[config.mk]
export PLATFORM = ihp-sg13g2
export DESIGN_NAME = parallel_transfer_pipe
export DESIGN_NICKNAME = d
export VERILOG_FILES = /design/src/rtl/parallel_transfer_pipe.sv
export SDC_FILE = /design/constraint.sdc
export NUM_CORES = 1
export LEC_CHECK = 0
export ABC_AREA = 1
export BUFFER_PORTS_ARGS = -buffer_cell sg13g2_buf_2
export CAP_MARGIN = 20
export CORE_AREA = 18 18 81 84
export CTS_BUF_LIST = sg13g2_buf_2
export CTS_CLUSTER_SIZE = 7
export DETAILED_ROUTE_END_ITERATION = 8
export DIE_AREA = 0 0 99 102
export PLACE_DENSITY = 0.58
export SYNTH_ARGS = -nofsm -noshare
export SYNTH_HDL_FRONTEND = slang
export SYNTH_SLANG_ARGS = --single-unit
[constraint.sdc]
create_clock -name clk -period 1.5 [get_ports clk]
set_input_delay 0.075 -clock clk [delete_from_list [all_inputs] [get_ports clk]]
set_output_delay 0.075 -clock clk [all_outputs]
set_load 0.05 [all_outputs]
[src/rtl/parallel_transfer_pipe.sv]
// Parametrised WIDTH x DEPTH register chain with shift and broadcast transfer modes,
// per-stage valid bits and a registered fill count / full flag.
module parallel_transfer_pipe #(
  parameter int WIDTH = 4,
  parameter int DEPTH = 2
) (
  input  logic                         clk,
  input  logic                         rst,
  input  logic                         en,
  input  logic                         mode,
  input  logic                         clr,
  input  logic [WIDTH-1:0]             data_in,
  input  logic                         in_valid,
  output logic [WIDTH*DEPTH-1:0]       stages,
  output logic [DEPTH-1:0]             stage_valid,
  output logic [WIDTH-1:0]             data_out,
  output logic                         out_valid,
  output logic [$clog2(DEPTH+1)-1:0]   fill,
  output logic                         full
);

  localparam int FW = $clog2(DEPTH+1);
  localparam logic [FW-1:0] FILL_MAX = FW'(DEPTH);

  logic [WIDTH*DEPTH-1:0] stages_q, stages_d;
  logic [DEPTH-1:0]       stage_valid_q, stage_valid_d;
  logic [FW-1:0]          fill_q, fill_d;
  logic                   full_q, full_d;

  // fill is tracked incrementally so it stays equal to popcount(stage_valid) every cycle
  always_comb begin
    stages_d      = stages_q;
    stage_valid_d = stage_valid_q;
    fill_d        = fill_q;
    if (clr) begin
      stage_valid_d = '0;
      fill_d        = '0;
    end else if (en) begin
      if (mode) begin
        stages_d      = {DEPTH{data_in}};
        stage_valid_d = {DEPTH{in_valid}};
        fill_d        = in_valid ? FILL_MAX : '0;
      end else begin
        stages_d      = {stages_q[WIDTH*(DEPTH-1)-1:0], data_in};
        stage_valid_d = {stage_valid_q[DEPTH-2:0], in_valid};
        fill_d        = fill_q + FW'(in_valid) - FW'(stage_valid_q[DEPTH-1]);
      end
    end
    full_d = (fill_d == FILL_MAX);
  end

  always_ff @(posedge clk or posedge rst) begin
    if (rst) begin
      stages_q      <= '0;
      stage_valid_q <= '0;
      fill_q        <= '0;
      full_q        <= 1'b0;
    end else begin
      stages_q      <= stages_d;
      stage_valid_q <= stage_valid_d;
      fill_q        <= fill_d;
      full_q        <= full_d;
    end
  end

  assign stages      = stages_q;
  assign stage_valid = stage_valid_q;
  assign data_out    = stages_q[WIDTH*(DEPTH-1) +: WIDTH];
  assign out_valid   = stage_valid_q[DEPTH-1];
  assign fill        = fill_q;
  assign full        = full_q;

endmodule

Yosys cells after proc, flatten, opt, wreduce, memory -nomap -nowiden --
Index checks and enable logic that the tools add are counted.
Cells by class: bitwise logic cells 1, $add $sub $neg 2, reduce and logical (&&, ||, !) cells 2, magnitude comparators 0, $mul 0, muxes and demuxes 8, shift-type cells 0, eq/ne operators 1, div/mod/pow operators 0
Operator list (count):
- 2-bit two-way mux | 7
- 8-bit two-way mux | 1
- 2-bit by 1-bit adder with 2-bit output | 1
- 2-bit equality test (second input constant) | 1
- 2-bit AND reduction | 1
- 2-bit nonzero test | 1
- 2-bit by 1-bit subtractor with 2-bit output | 1
- 1-bit NOT | 1
Storage, ports and cells: logic and storage cells 18, input port bits 10, memories 0, latch bits 0, memory bits (read-only) 0, register bits 13, output and inout port bits 18, memory bits (writable) 0

Depth between registers and ports, before layout --
Gate-level depths: netlist (run 1).
depth in word-level cells 6, depth in mapped cells 7

Worst setup path after synthesis (run 1) --
No wires, ideal clock.
kind reg2reg, start point register stage_valid_q[1] (netlist: stage_valid[1]), end point register full_q (netlist: full), required time 1.378 ns, path slack 0.571 ns, cell stages (with the launch flop) 6, arrival 0.806 ns, clock period less this slack 0.929 ns, cell sequence dfrbpq_1 -> xor2_1 -> nand2_1 -> nand2_1 -> nand3_1 -> a21oi_2
On the way: longest elaborated chain between the ends 5
RTL lines:
- from (decl) | line 26 | logic [DEPTH-1:0] stage_valid_q, stage_valid_d;
- from (signal assigned) | line 60 | stage_valid_q <= stage_valid_d;
- 2-bit by 1-bit subtractor with 2-bit output | line 46 | fill_d = fill_q + FW'(in_valid) - FW'(stage_valid_q[DEPTH-1]);
- 2-bit two-way mux | line 39 | if (mode) begin
- 2-bit two-way mux | line 38 | end else if (en) begin
- 2-bit two-way mux | line 35 | if (clr) begin
- 2-bit equality test | line 49 | full_d = (fill_d == FILL_MAX);
- named net full_d | line 28 | logic full_q, full_d;
- to (signal assigned) | line 62 | full_q <= full_d;
- to (decl) | line 28
The timed path passes the listed nets, and every way through them passes these cells. A chain may end at the register's enable or synchronous reset.

Worst setup path after layout (run 1) --
Ends and elaborated chain as after synthesis.

==> results of run 1 <==
## sequential cells by signal, summed over array words and instances, names as in the netlist
signal	flops
stage_valid	2
fill	2
full	1
stages	8
## cell type report
| cell class | instances | area [sq um] |
|---|---|---|
| fill | 283 | 2560 |
| timing repair buffer | 29 | 259 |
| clock inverter | 1 | 5.44 |
| multi-input combinational | 47 | 425 |
| sequential | 13 | 637 |
| inverter | 17 | 99.8 |
| clock buffer | 3 | 27.2 |
## worst max-delay path by stage
stage               slack [ns]  depth (start not counted)            from    to
floorplan                 0.57                          5  stage_valid[1]  full
global placement          0.68                          8             clr  full
detailed placement        0.67                          5  stage_valid[1]  full
CTS                       0.65                          5  stage_valid[1]  full
global route              0.58                          6         fill[0]  full
finish                    0.65                          5  stage_valid[1]  full
## kinds of logic after synthesis
group                  after synthesis
AND/OR/NAND/NOR                     25
buffers and inverters               23
AO/OA/AOI/OAI                       19
flip-flops                          13
XOR/XNOR                             3
## worst reg2reg max path, delay by kind of cell, from the launching register on
family / cells / stage delay (ns)
compound gates: 1 / 0.07
flops: 1 / 0.28
simple gates: 3 / 0.27
xor+xnor: 1 / 0.12
## power breakdown
part | internal (mW) | total, mW | switching (mW)
Clock | 0.0422 | 0.109 | 0.0662
Combinational | 0.0550 | 0.197 | 0.142
Sequential | 0.504 | 0.520 | 0.0159
## synthesized netlist by cell type (all sizes together)
cell type / count / share of area
dfrbpq: 13 / 0.52
xnor2: 2 / 0.024
nand3: 3 / 0.022
nand2: 13 / 0.080
nor2: 6 / 0.039
nand2b: 1 / 0.0074
buf: 6 / 0.049
inv: 17 / 0.082
a21oi: 8 / 0.064
nand3b: 1 / 0.010
xor2: 1 / 0.012
nor2b: 1 / 0.0074
o21ai: 11 / 0.082
## per-layer routing
layer / part of all wire / routed length, microns / vias to the layer above
Metal1: - / - / 316
Metal2: 0.57 / 1340 / 242
Metal5: 0 / 0 / -
Metal4: 0.014 / 32 / 0
Metal3: 0.42 / 992 / 9
==> summary.txt, run 1 <==
Setup path
  • Launch point of the worst reg-to-reg path: stage_valid[1]
  • Buf+Inv Stages, Crit Path: 0
  • Critical Path Slowest Stage Cell: sg13g2_dfrbpq_1
  • CP dominant cell by count: sg13g2_nand2_1
  • CP delay by family, top: flip-flops
  • Endpoint kind of the worst setup timing path: flip-flop
  • End of the worst register-to-register path: full
  • Kind of critical path: reg -> reg
  • Required time reported for the critical path endpoint: 1.56 ns
  • Kind of start point of the critical path: flip-flop
  • Ordered cell list for the critical path: nand2_1, xnor2_1, nand2_1, nand3_1, a21oi_2
  • Worst path max stage delay: 0.28 ns
  • Data arrival time at the worst-slack endpoint: 0.91 ns
  • Setup slack of the most critical reg-to-reg path: 0.65 ns
  • Crit-path max FO: 7
  • Length in cells of the worst reg-to-reg path: 5

CTS
  • Number of buffers inserted during clock tree synthesis: 3
  • Maximum buffer depth of the clock tree: 2
  • Number of sinks on the clock net: 13
  • CTS HTree Levels: 1
  • Clk slew on worst S/H paths: 0.08 ns
  • # resized after CTS: 0
  • Clock tree from TritonCTS: done
  • Clock tree root buffer cell: sg13g2_buf_2
  • Worst-Skew Late Latency: 0.17 ns
  • Post-cts hold buffer count: 0
  • Post-CTS Setup Bufs: 0

Yosys
  • Complex-gate fraction of the synthesized area: 0.146
  • Synth Register Bits: 13
  • Yosys Warn Count: 1
  • Combinational family with the most area after synthesis: simple AND/OR/NAND/NOR gates
  • Post-synthesis instance area: 1220 sq um
  • Post-Syn Instances: 83
  • Mux cell area share after synthesis: 0
  • Portion of the post-synthesis area used by sequential elements: 0.522
  • Number of distinct standard cells referenced by the synthesized netlist: 19
  • Post-synth net total: 93
  • Parity-gate share of the synthesized area counting xor and xnor cells: 0.0357
  • Synthesized area divided by synthesized cell count: 14.7 sq um
  • Fraction of the mapped netlist area in simple logic gates: 0.166

Placed design
  • Dpl cell area: 1420 sq um
  • Routability-driven placement congestion ratio: 0.491
  • Worst-case setup slack after placement: 0.668 ns
  • Number of instances in the placed design: 106
  • Buffers added on ports: 27
  • Total half-perimeter wirelength after legalization and detailed placement: 1920 microns

Timing
  • Worst Hold Margin: 0.0811 ns
  • Final hold violations: 0
  • Number of failing setup endpoints in the final timing report: 0
  • Worst slew margin: 0.905
  • Max-fanout violation count: 0
  • Skew final: 0.000138 ns
  • FMAX: 1170 MHz
  • Final Critical Period: 0.853 ns
  • Worst Setup Slack, final: 0.647 ns
  • Count of pins over their slew limit: 0
  • Period Utilization, post-route: 0.569
  • Aggregate negative setup slack: 0 ns
  • Unrepaired setup endpoints after global routing: no
  • Pin slew with the least headroom to its limit: 0.238 ns

Global route
  • Overflow left after global routing: 0
  • GR Metal4 Demand/Resource: 0
  • Via count of the first global-routing pass: 552
  • Peak-usage layer in the global routing report: Metal2
  • Global-route Metal2 utilization: 0.0936
  • Antenna violations before repair: 0
  • First-pass GRT wire length: 3680 microns
  • Global Route Usage Sum: 0.0350
  • Pin count of the biggest net entering global routing: 9
  • Metal3 track demand over resource: 0.0509

Layout
  • Antenna diode count: 0
  • Leading cell type in the layout, fill and taps excluded: sg13g2_buf_2
  • Post-route non-filler standard cell count: 110
  • Final Instance Area: 1450 sq um
  • Post-synthesis to final-layout area growth: 19.0%
  • Layout cell share with drive strength beyond 1: 0.318
  • Commonest cells after routing, fill and taps aside: sg13g2_buf_2 (30), sg13g2_inv_1 (16), sg13g2_dfrbpq_1 (13), sg13g2_nand2_1 (12), sg13g2_o21ai_1 (11)
  • Fin util: 0.362
  • Net total in the final layout: 121

Power
  • Power per cell area: 568 nW/um^2
  • Sum of internal, switching and leakage power: 0.825 mW
  • Worst supply voltage drop on vdd: 2.59 mV
  • Leakage power figure: 163 nW

Route
  • Per-cell routed wire length: 21.5 microns
  • Starting DRT DRC Count: 18
  • Via total after detailed routing: 567
  • Mean number of vias per cell: 5.15
  • Remaining number of nets flagged by the antenna check after routing: 0
  • Number of iterations in the first detailed-routing pass: 4
  • Detailed-route wire length: 2370 microns
  • DRC errors left: 0

Floorplan
  • Starting density of the core: 0.305
  • Std-Cell Core Area: 4010 sq um
  • Boundary Pins: 28
  • Die area: 10,100 sq um
  • Width of the die: 99 microns
  • Number of tap instances: 0
  • Die H: 102 microns
  • Std-Cell Rows: 17

Worst hold path
  • Count of cells along the worst hold path: 3
  • Worst hold start: data_in[0]
  • Hold endpoint: stages[0]
  • Class of the tightest hold or removal check: in -> reg

Status
  • Outcome: completed

Job
  • Maximum capacitance violations: 0
Note: power is estimated with default switching activity, not from simulation.
==> inputs of run 2 (changes only) <==
==> constraint.sdc (replaced) <==
create_clock -name clk -period 0.8 [get_ports clk]
set_input_delay 0.04 -clock clk [delete_from_list [all_inputs] [get_ports clk]]
set_output_delay 0.04 -clock clk [all_outputs]
set_load 0.05 [all_outputs]
==> summary.txt, run 2 (synthesis results as in run 1) <==
Placed design
  • Buffers added on ports: 27
  • Dpl cell area: 1460 sq um
  • Total half-perimeter wirelength after legalization and detailed placement: 1910 microns
  • Routability-driven placement congestion ratio: 0.487

Setup path
  • Buf+Inv Stages, Crit Path: 0
  • Ordered cell list for the critical path: xor2_1, nand2_1, nand2_1, nand3_1, a21oi_2
  • Critical Path Slowest Stage Cell: sg13g2_dfrbpq_2
  • Setup slack of the most critical reg-to-reg path: 0.008 ns
  • CP dominant cell by count: sg13g2_nand2_1
  • Kind of start point of the critical path: flip-flop
  • Endpoint kind of the worst setup timing path: flip-flop
  • Crit-path max FO: 6
  • Required time reported for the critical path endpoint: 0.85 ns
  • CP delay by family, top: flip-flops
  • Data arrival time at the worst-slack endpoint: 0.85 ns
  • Worst path max stage delay: 0.24 ns
  • Kind of critical path: reg -> reg

Route
  • Number of iterations in the first detailed-routing pass: 4
  • Mean number of vias per cell: 5.12
  • Starting DRT DRC Count: 21
  • DRC errors left: 0
  • Remaining number of nets flagged by the antenna check after routing: 0
  • Via total after detailed routing: 584
  • Detailed-route wire length: 2330 microns
  • Routed length on Metal2: 1280 microns
  • Metal4 WL post-DR: 36 microns
  • Routed wire length on Metal3: 1010 microns
  • Per-cell routed wire length: 20.4 microns

Timing
  • Max-fanout violation count: 0
  • Count of pins over their slew limit: 0
  • Final hold violations: 0
  • Number of failing setup endpoints in the final timing report: 0
  • Skew final: 0.0000461 ns
  • Worst Hold Margin: 0.0460 ns
  • Final Critical Period: 0.792 ns
  • Unrepaired setup endpoints after global routing: yes
  • FMAX: 1260 MHz
  • Pin slew with the least headroom to its limit: 0.174 ns
  • Period Utilization, post-route: 0.990
  • Worst slew margin: 0.931

Status
  • Outcome: completed

CTS
  • Maximum buffer depth of the clock tree: 2
  • Number of sinks on the clock net: 13
  • Clk slew on worst S/H paths: 0.07 ns
  • Clock tree from TritonCTS: done
  • CTS HTree Levels: 1
  • Number of buffers inserted during clock tree synthesis: 3
  • Clock tree root buffer cell: sg13g2_buf_2
  • Worst-Skew Late Latency: 0.17 ns

Power
  • Leakage power figure: 162 nW
  • Worst supply voltage drop on vdd: 5.18 mV
  • Power per cell area: 1040 nW/um^2

Global route
  • Global Route Usage Sum: 0.0330
  • Via count of the first global-routing pass: 606
  • Pin count of the biggest net entering global routing: 9
  • Overflow left after global routing: 0
  • First-pass GRT wire length: 3570 microns
  • Antenna violations before repair: 0

Layout
  • Leading cell type in the layout, fill and taps excluded: sg13g2_buf_2
  • Fin util: 0.376
  • Post-synthesis to final-layout area growth: 23.6%
  • Max FFs per register: 8
  • Fill count: 270
  • Net total in the final layout: 125
  • Antenna diode count: 0
  • Layout cell share with drive strength beyond 1: 0.360
  • Commonest cells after routing, fill and taps aside: sg13g2_buf_2 (30), sg13g2_inv_1 (15), sg13g2_nand2_1 (11), sg13g2_o21ai_1 (11), sg13g2_dfrbpq_1 (10)
  • Final Instance Area: 1510 sq um

Floorplan
  • Boundary Pins: 28
  • Starting density of the core: 0.305
  • Width of the die: 99 microns
  • Die area: 10,100 sq um
  • Std-Cell Rows: 17
  • Number of tap instances: 0
  • Std-Cell Core Area: 4010 sq um
  • Die H: 102 microns

Job
  • Maximum capacitance violations: 0

Worst hold path
  • Class of the tightest hold or removal check: in -> reg
==> run 2: timing repair <==
action / in CTS / in global routing
endpoints found under the setup margin: 0 / 3
resized for setup: 0 / 1
setup buffers: 0 / 2
hold endpoints to repair: 0 / 0
hold buffers: 0 / 0
==> run 2: final cells by class <==
class,instances,area [sq um],share of cell area
multi-input combinational,47,428,0.284
clock buffer,3,27.2,0.0180
sequential,13,642,0.425
inverter,17,102,0.0673
timing repair buffer,33,305,0.202
clock inverter,1,5.44,0.00361
==> run 2: per-stage QoR <==
stage | setup slack, ns | setup TNS, ns | cells | power (mW)
6_report | 0.00780 | 0 | 114 | 1.57
5_1_grt | -0.0507 | -0.0744 | 114 | 1.63
4_1_cts | 0.000212 | 0 | 112 | 1.58
3_5_place_dp | 0.0315 | 0 | 108 | 1.38
3_3_place_gp | 0.0679 | 0 | 108 | 1.37
2_1_floorplan | -0.00589 | -0.00589 | 83 | 1.26
==> run 2: worst paths after layout <==
path,start,to,cells after the start
worst max register to register,stage_valid[1],full,5
worst min-delay path,data_in[3],stages[3],3
max in group asynchronous,rst,stages[4],3
min in group asynchronous,rst,fill[0],2
worst min register to register,stages[3],stages[3],2
worst max-delay path,stage_valid[1],full,5
==> run 2: worst min-delay path, cell delays in order <==
cell	delay, ns
sg13g2_buf_2	0.06
sg13g2_nor2_1	0.06
sg13g2_a21oi_1	0.03
==> run 2: power breakdown <==
group | internal [mW] | switching (mW)
Combinational | 0.111 | 0.268
Clock | 0.0792 | 0.131
Sequential | 0.948 | 0.0293
==> run 2: routing by layer <==
layer	global-route usage	share of wire
Metal4	0	0.015
Metal2	0.0851	0.55
Metal5	0	0
Metal3	0.0502	0.43
==> inputs of run 3 (changes only) <==
--- a/config.mk
+++ b/config.mk
@@ -13,7 +13,7 @@
 export CTS_CLUSTER_SIZE = 7
 export DETAILED_ROUTE_END_ITERATION = 8
 export DIE_AREA = 0 0 99 102
-export PLACE_DENSITY = 0.58
+export PLACE_DENSITY_LB_ADDON = 0.25
 export SYNTH_ARGS = -nofsm -noshare
 export SYNTH_HDL_FRONTEND = slang
 export SYNTH_SLANG_ARGS = --single-unit
==> summary.txt, run 3 (synthesis results as in run 1) <==
Placed design
  • Routability-driven placement congestion ratio: 0.470
  • Total half-perimeter wirelength after legalization and detailed placement: 1910 microns
  • Buffers added on ports: 27
  • Number of instances in the placed design: 109
  • Worst-case setup slack after placement: 0.0276 ns

Timing
  • FMAX: 1280 MHz
  • Final Critical Period: 0.780 ns
  • Pin slew with the least headroom to its limit: 0.196 ns
  • Unrepaired setup endpoints after global routing: yes
  • Worst Setup Slack, final: 0.0201 ns
  • Period Utilization, post-route: 0.975
  • Skew final: 0.000113 ns
  • Worst slew margin: 0.922
  • Final hold violations: 0
  • Max-fanout violation count: 0
  • Count of pins over their slew limit: 0
  • Number of failing setup endpoints in the final timing report: 0

Layout
  • Commonest cells after routing, fill and taps aside: sg13g2_buf_2 (30), sg13g2_inv_1 (15), sg13g2_nand2_1 (11), sg13g2_o21ai_1 (11), sg13g2_dfrbpq_1 (10)
  • Footprint of the multi-input gates: 428 sq um
  • Net total in the final layout: 125
  • Antenna diode count: 0
  • Max FFs per register: 8
  • Layout cell share with drive strength beyond 1: 0.351
  • Leading cell type in the layout, fill and taps excluded: sg13g2_buf_2
  • Post-route non-filler standard cell count: 114
  • Footprint of the flip-flops and latches: 642 sq um
  • Fill count: 271
  • Post-synthesis to final-layout area growth: 22.3%

Setup path
  • Endpoint kind of the worst setup timing path: flip-flop
  • CP dominant cell by count: sg13g2_nand2_1
  • Kind of start point of the critical path: flip-flop
  • Worst path max stage delay: 0.24 ns
  • Kind of critical path: reg -> reg
  • Required time reported for the critical path endpoint: 0.85 ns
  • Crit-path max FO: 6
  • Ordered cell list for the critical path: xor2_1, nand2_1, nand2_1, nand3_1, a21oi_2
  • Data arrival time at the worst-slack endpoint: 0.83 ns
  • Critical Path Slowest Stage Cell: sg13g2_dfrbpq_2

Floorplan
  • Boundary Pins: 28
  • Starting density of the core: 0.305
  • Die area: 10,100 sq um
  • Std-Cell Rows: 17
  • Die H: 102 microns
  • Std-Cell Core Area: 4010 sq um
  • Number of tap instances: 0
  • Width of the die: 99 microns

CTS
  • Number of sinks on the clock net: 13
  • Worst-Skew Late Latency: 0.17 ns
  • Clock tree from TritonCTS: done
  • Clock tree root buffer cell: sg13g2_buf_2
  • Clk slew on worst S/H paths: 0.07 ns
  • Number of buffers inserted during clock tree synthesis: 3
  • Post-cts hold buffer count: 0
  • Maximum buffer depth of the clock tree: 2
  • CTS HTree Levels: 1

Route
  • Per-cell routed wire length: 19.9 microns
  • Starting DRT DRC Count: 28
  • Mean number of vias per cell: 5.00
  • Remaining number of nets flagged by the antenna check after routing: 0
  • Number of iterations in the first detailed-routing pass: 3
  • DRC errors left: 0
  • Detailed-route wire length: 2260 microns
  • Via total after detailed routing: 570

Global route
  • Pin count of the biggest net entering global routing: 9
  • Global Route Usage Sum: 0.0320
  • First-pass GRT wire length: 3480 microns
  • Antenna violations before repair: 0
  • Via count of the first global-routing pass: 607
  • Overflow left after global routing: 0

Power
  • Combinational share of power: 0.239
  • Fraction of power consumed by the clock network: 0.135
  • Internal power component: 1.13 mW
  • Power per cell area: 1040 nW/um^2
  • Leakage power figure: 162 nW
  • Sequential share of power: 0.626
  • Net switching fraction of the power: 0.273
  • Sw Pwr: 0.425 mW
  • Worst supply voltage drop on vdd: 3.01 mV

Worst hold path
  • Class of the tightest hold or removal check: in -> reg

Job
  • Maximum capacitance violations: 0

Status
  • Outcome: completed
run 3: cell types whose count changed in the layout (fill, tap and decap cells not counted):
cell and delta:
sg13g2_buf_1 +1, sg13g2_buf_8 -1
run 3: per-layer routing:
| layer | routed length (microns) | part of all wire | global-route usage |
|---|---|---|---|
| Metal5 | 0 | 0 | 0 |
| Metal4 | 0 | 0 | 0 |
| Metal3 | 1050 | 0.46 | 0.0539 |
| Metal2 | 1220 | 0.54 | 0.0762 |
run 3: worst max-delay path: cells and delay by family (launching register included):
kind             cells  cell delay [ns]
AO/OA/AOI/OAI        1             0.08
XOR/XNOR             1             0.11
flip-flops           1             0.24
AND/OR/NAND/NOR      3             0.24
run 3: final cells by class:
cell class / instances / area share
multi-input combinational: 47 / 0.287
sequential: 13 / 0.430
clock buffer: 3 / 0.0182
clock inverter: 1 / 0.00365
timing repair buffer: 33 / 0.193
inverter: 17 / 0.0680
run 3: path summary, 6_finish.rpt:
kind	startpoint	to	slack [ns]	cells past startpoint
hold reg to reg	stages[6]	stages[6]	0.32	2
setup / recovery	stage_valid[1]	full	0.02	5
hold / removal	data_in[3]	stages[3]	0.05	3
min in group asynchronous	rst	stages[1]	0.27	3
setup reg to reg	stage_valid[1]	full	0.02	5
max in group asynchronous	rst	stages[4]	0.49	3
run 3: metrics by stage:
| stage | TNS, ns | instance area (sq um) | hold slack (ns) | power (mW) | utilization |
|---|---|---|---|---|---|
| after floorplan | -0.00589 | 1230 | 0.151 | 1.26 | - |
| after global placement | 0 | 1450 | 0.225 | 1.37 | 0.362 |
| after detailed placement | 0 | 1450 | 0.231 | 1.37 | 0.362 |
| after CTS | 0 | 1480 | 0.0450 | 1.57 | 0.370 |
| after global routing | -0.0782 | 1490 | 0.0523 | 1.62 | 0.372 |
| final | 0 | 1490 | 0.0473 | 1.56 | 0.372 |
run 3: timing repair:
action / 4_1_cts / 5_1_grt
setup endpoints to repair: 0 / 2
resized for setup: 0 / 1
setup buffers: 0 / 1
run 3: power by group through the flow:
stage / clock (mW) / sequential, mW / combinational, mW
6_report: 0.210 / 0.976 / 0.373
5_1_grt: 0.240 / 0.979 / 0.403
4_1_cts: 0.215 / 0.976 / 0.378
3_5_place_dp: 0 / 0.994 / 0.377
3_3_place_gp: 0 / 0.992 / 0.377
2_1_floorplan: 0 / 1.11 / 0.156
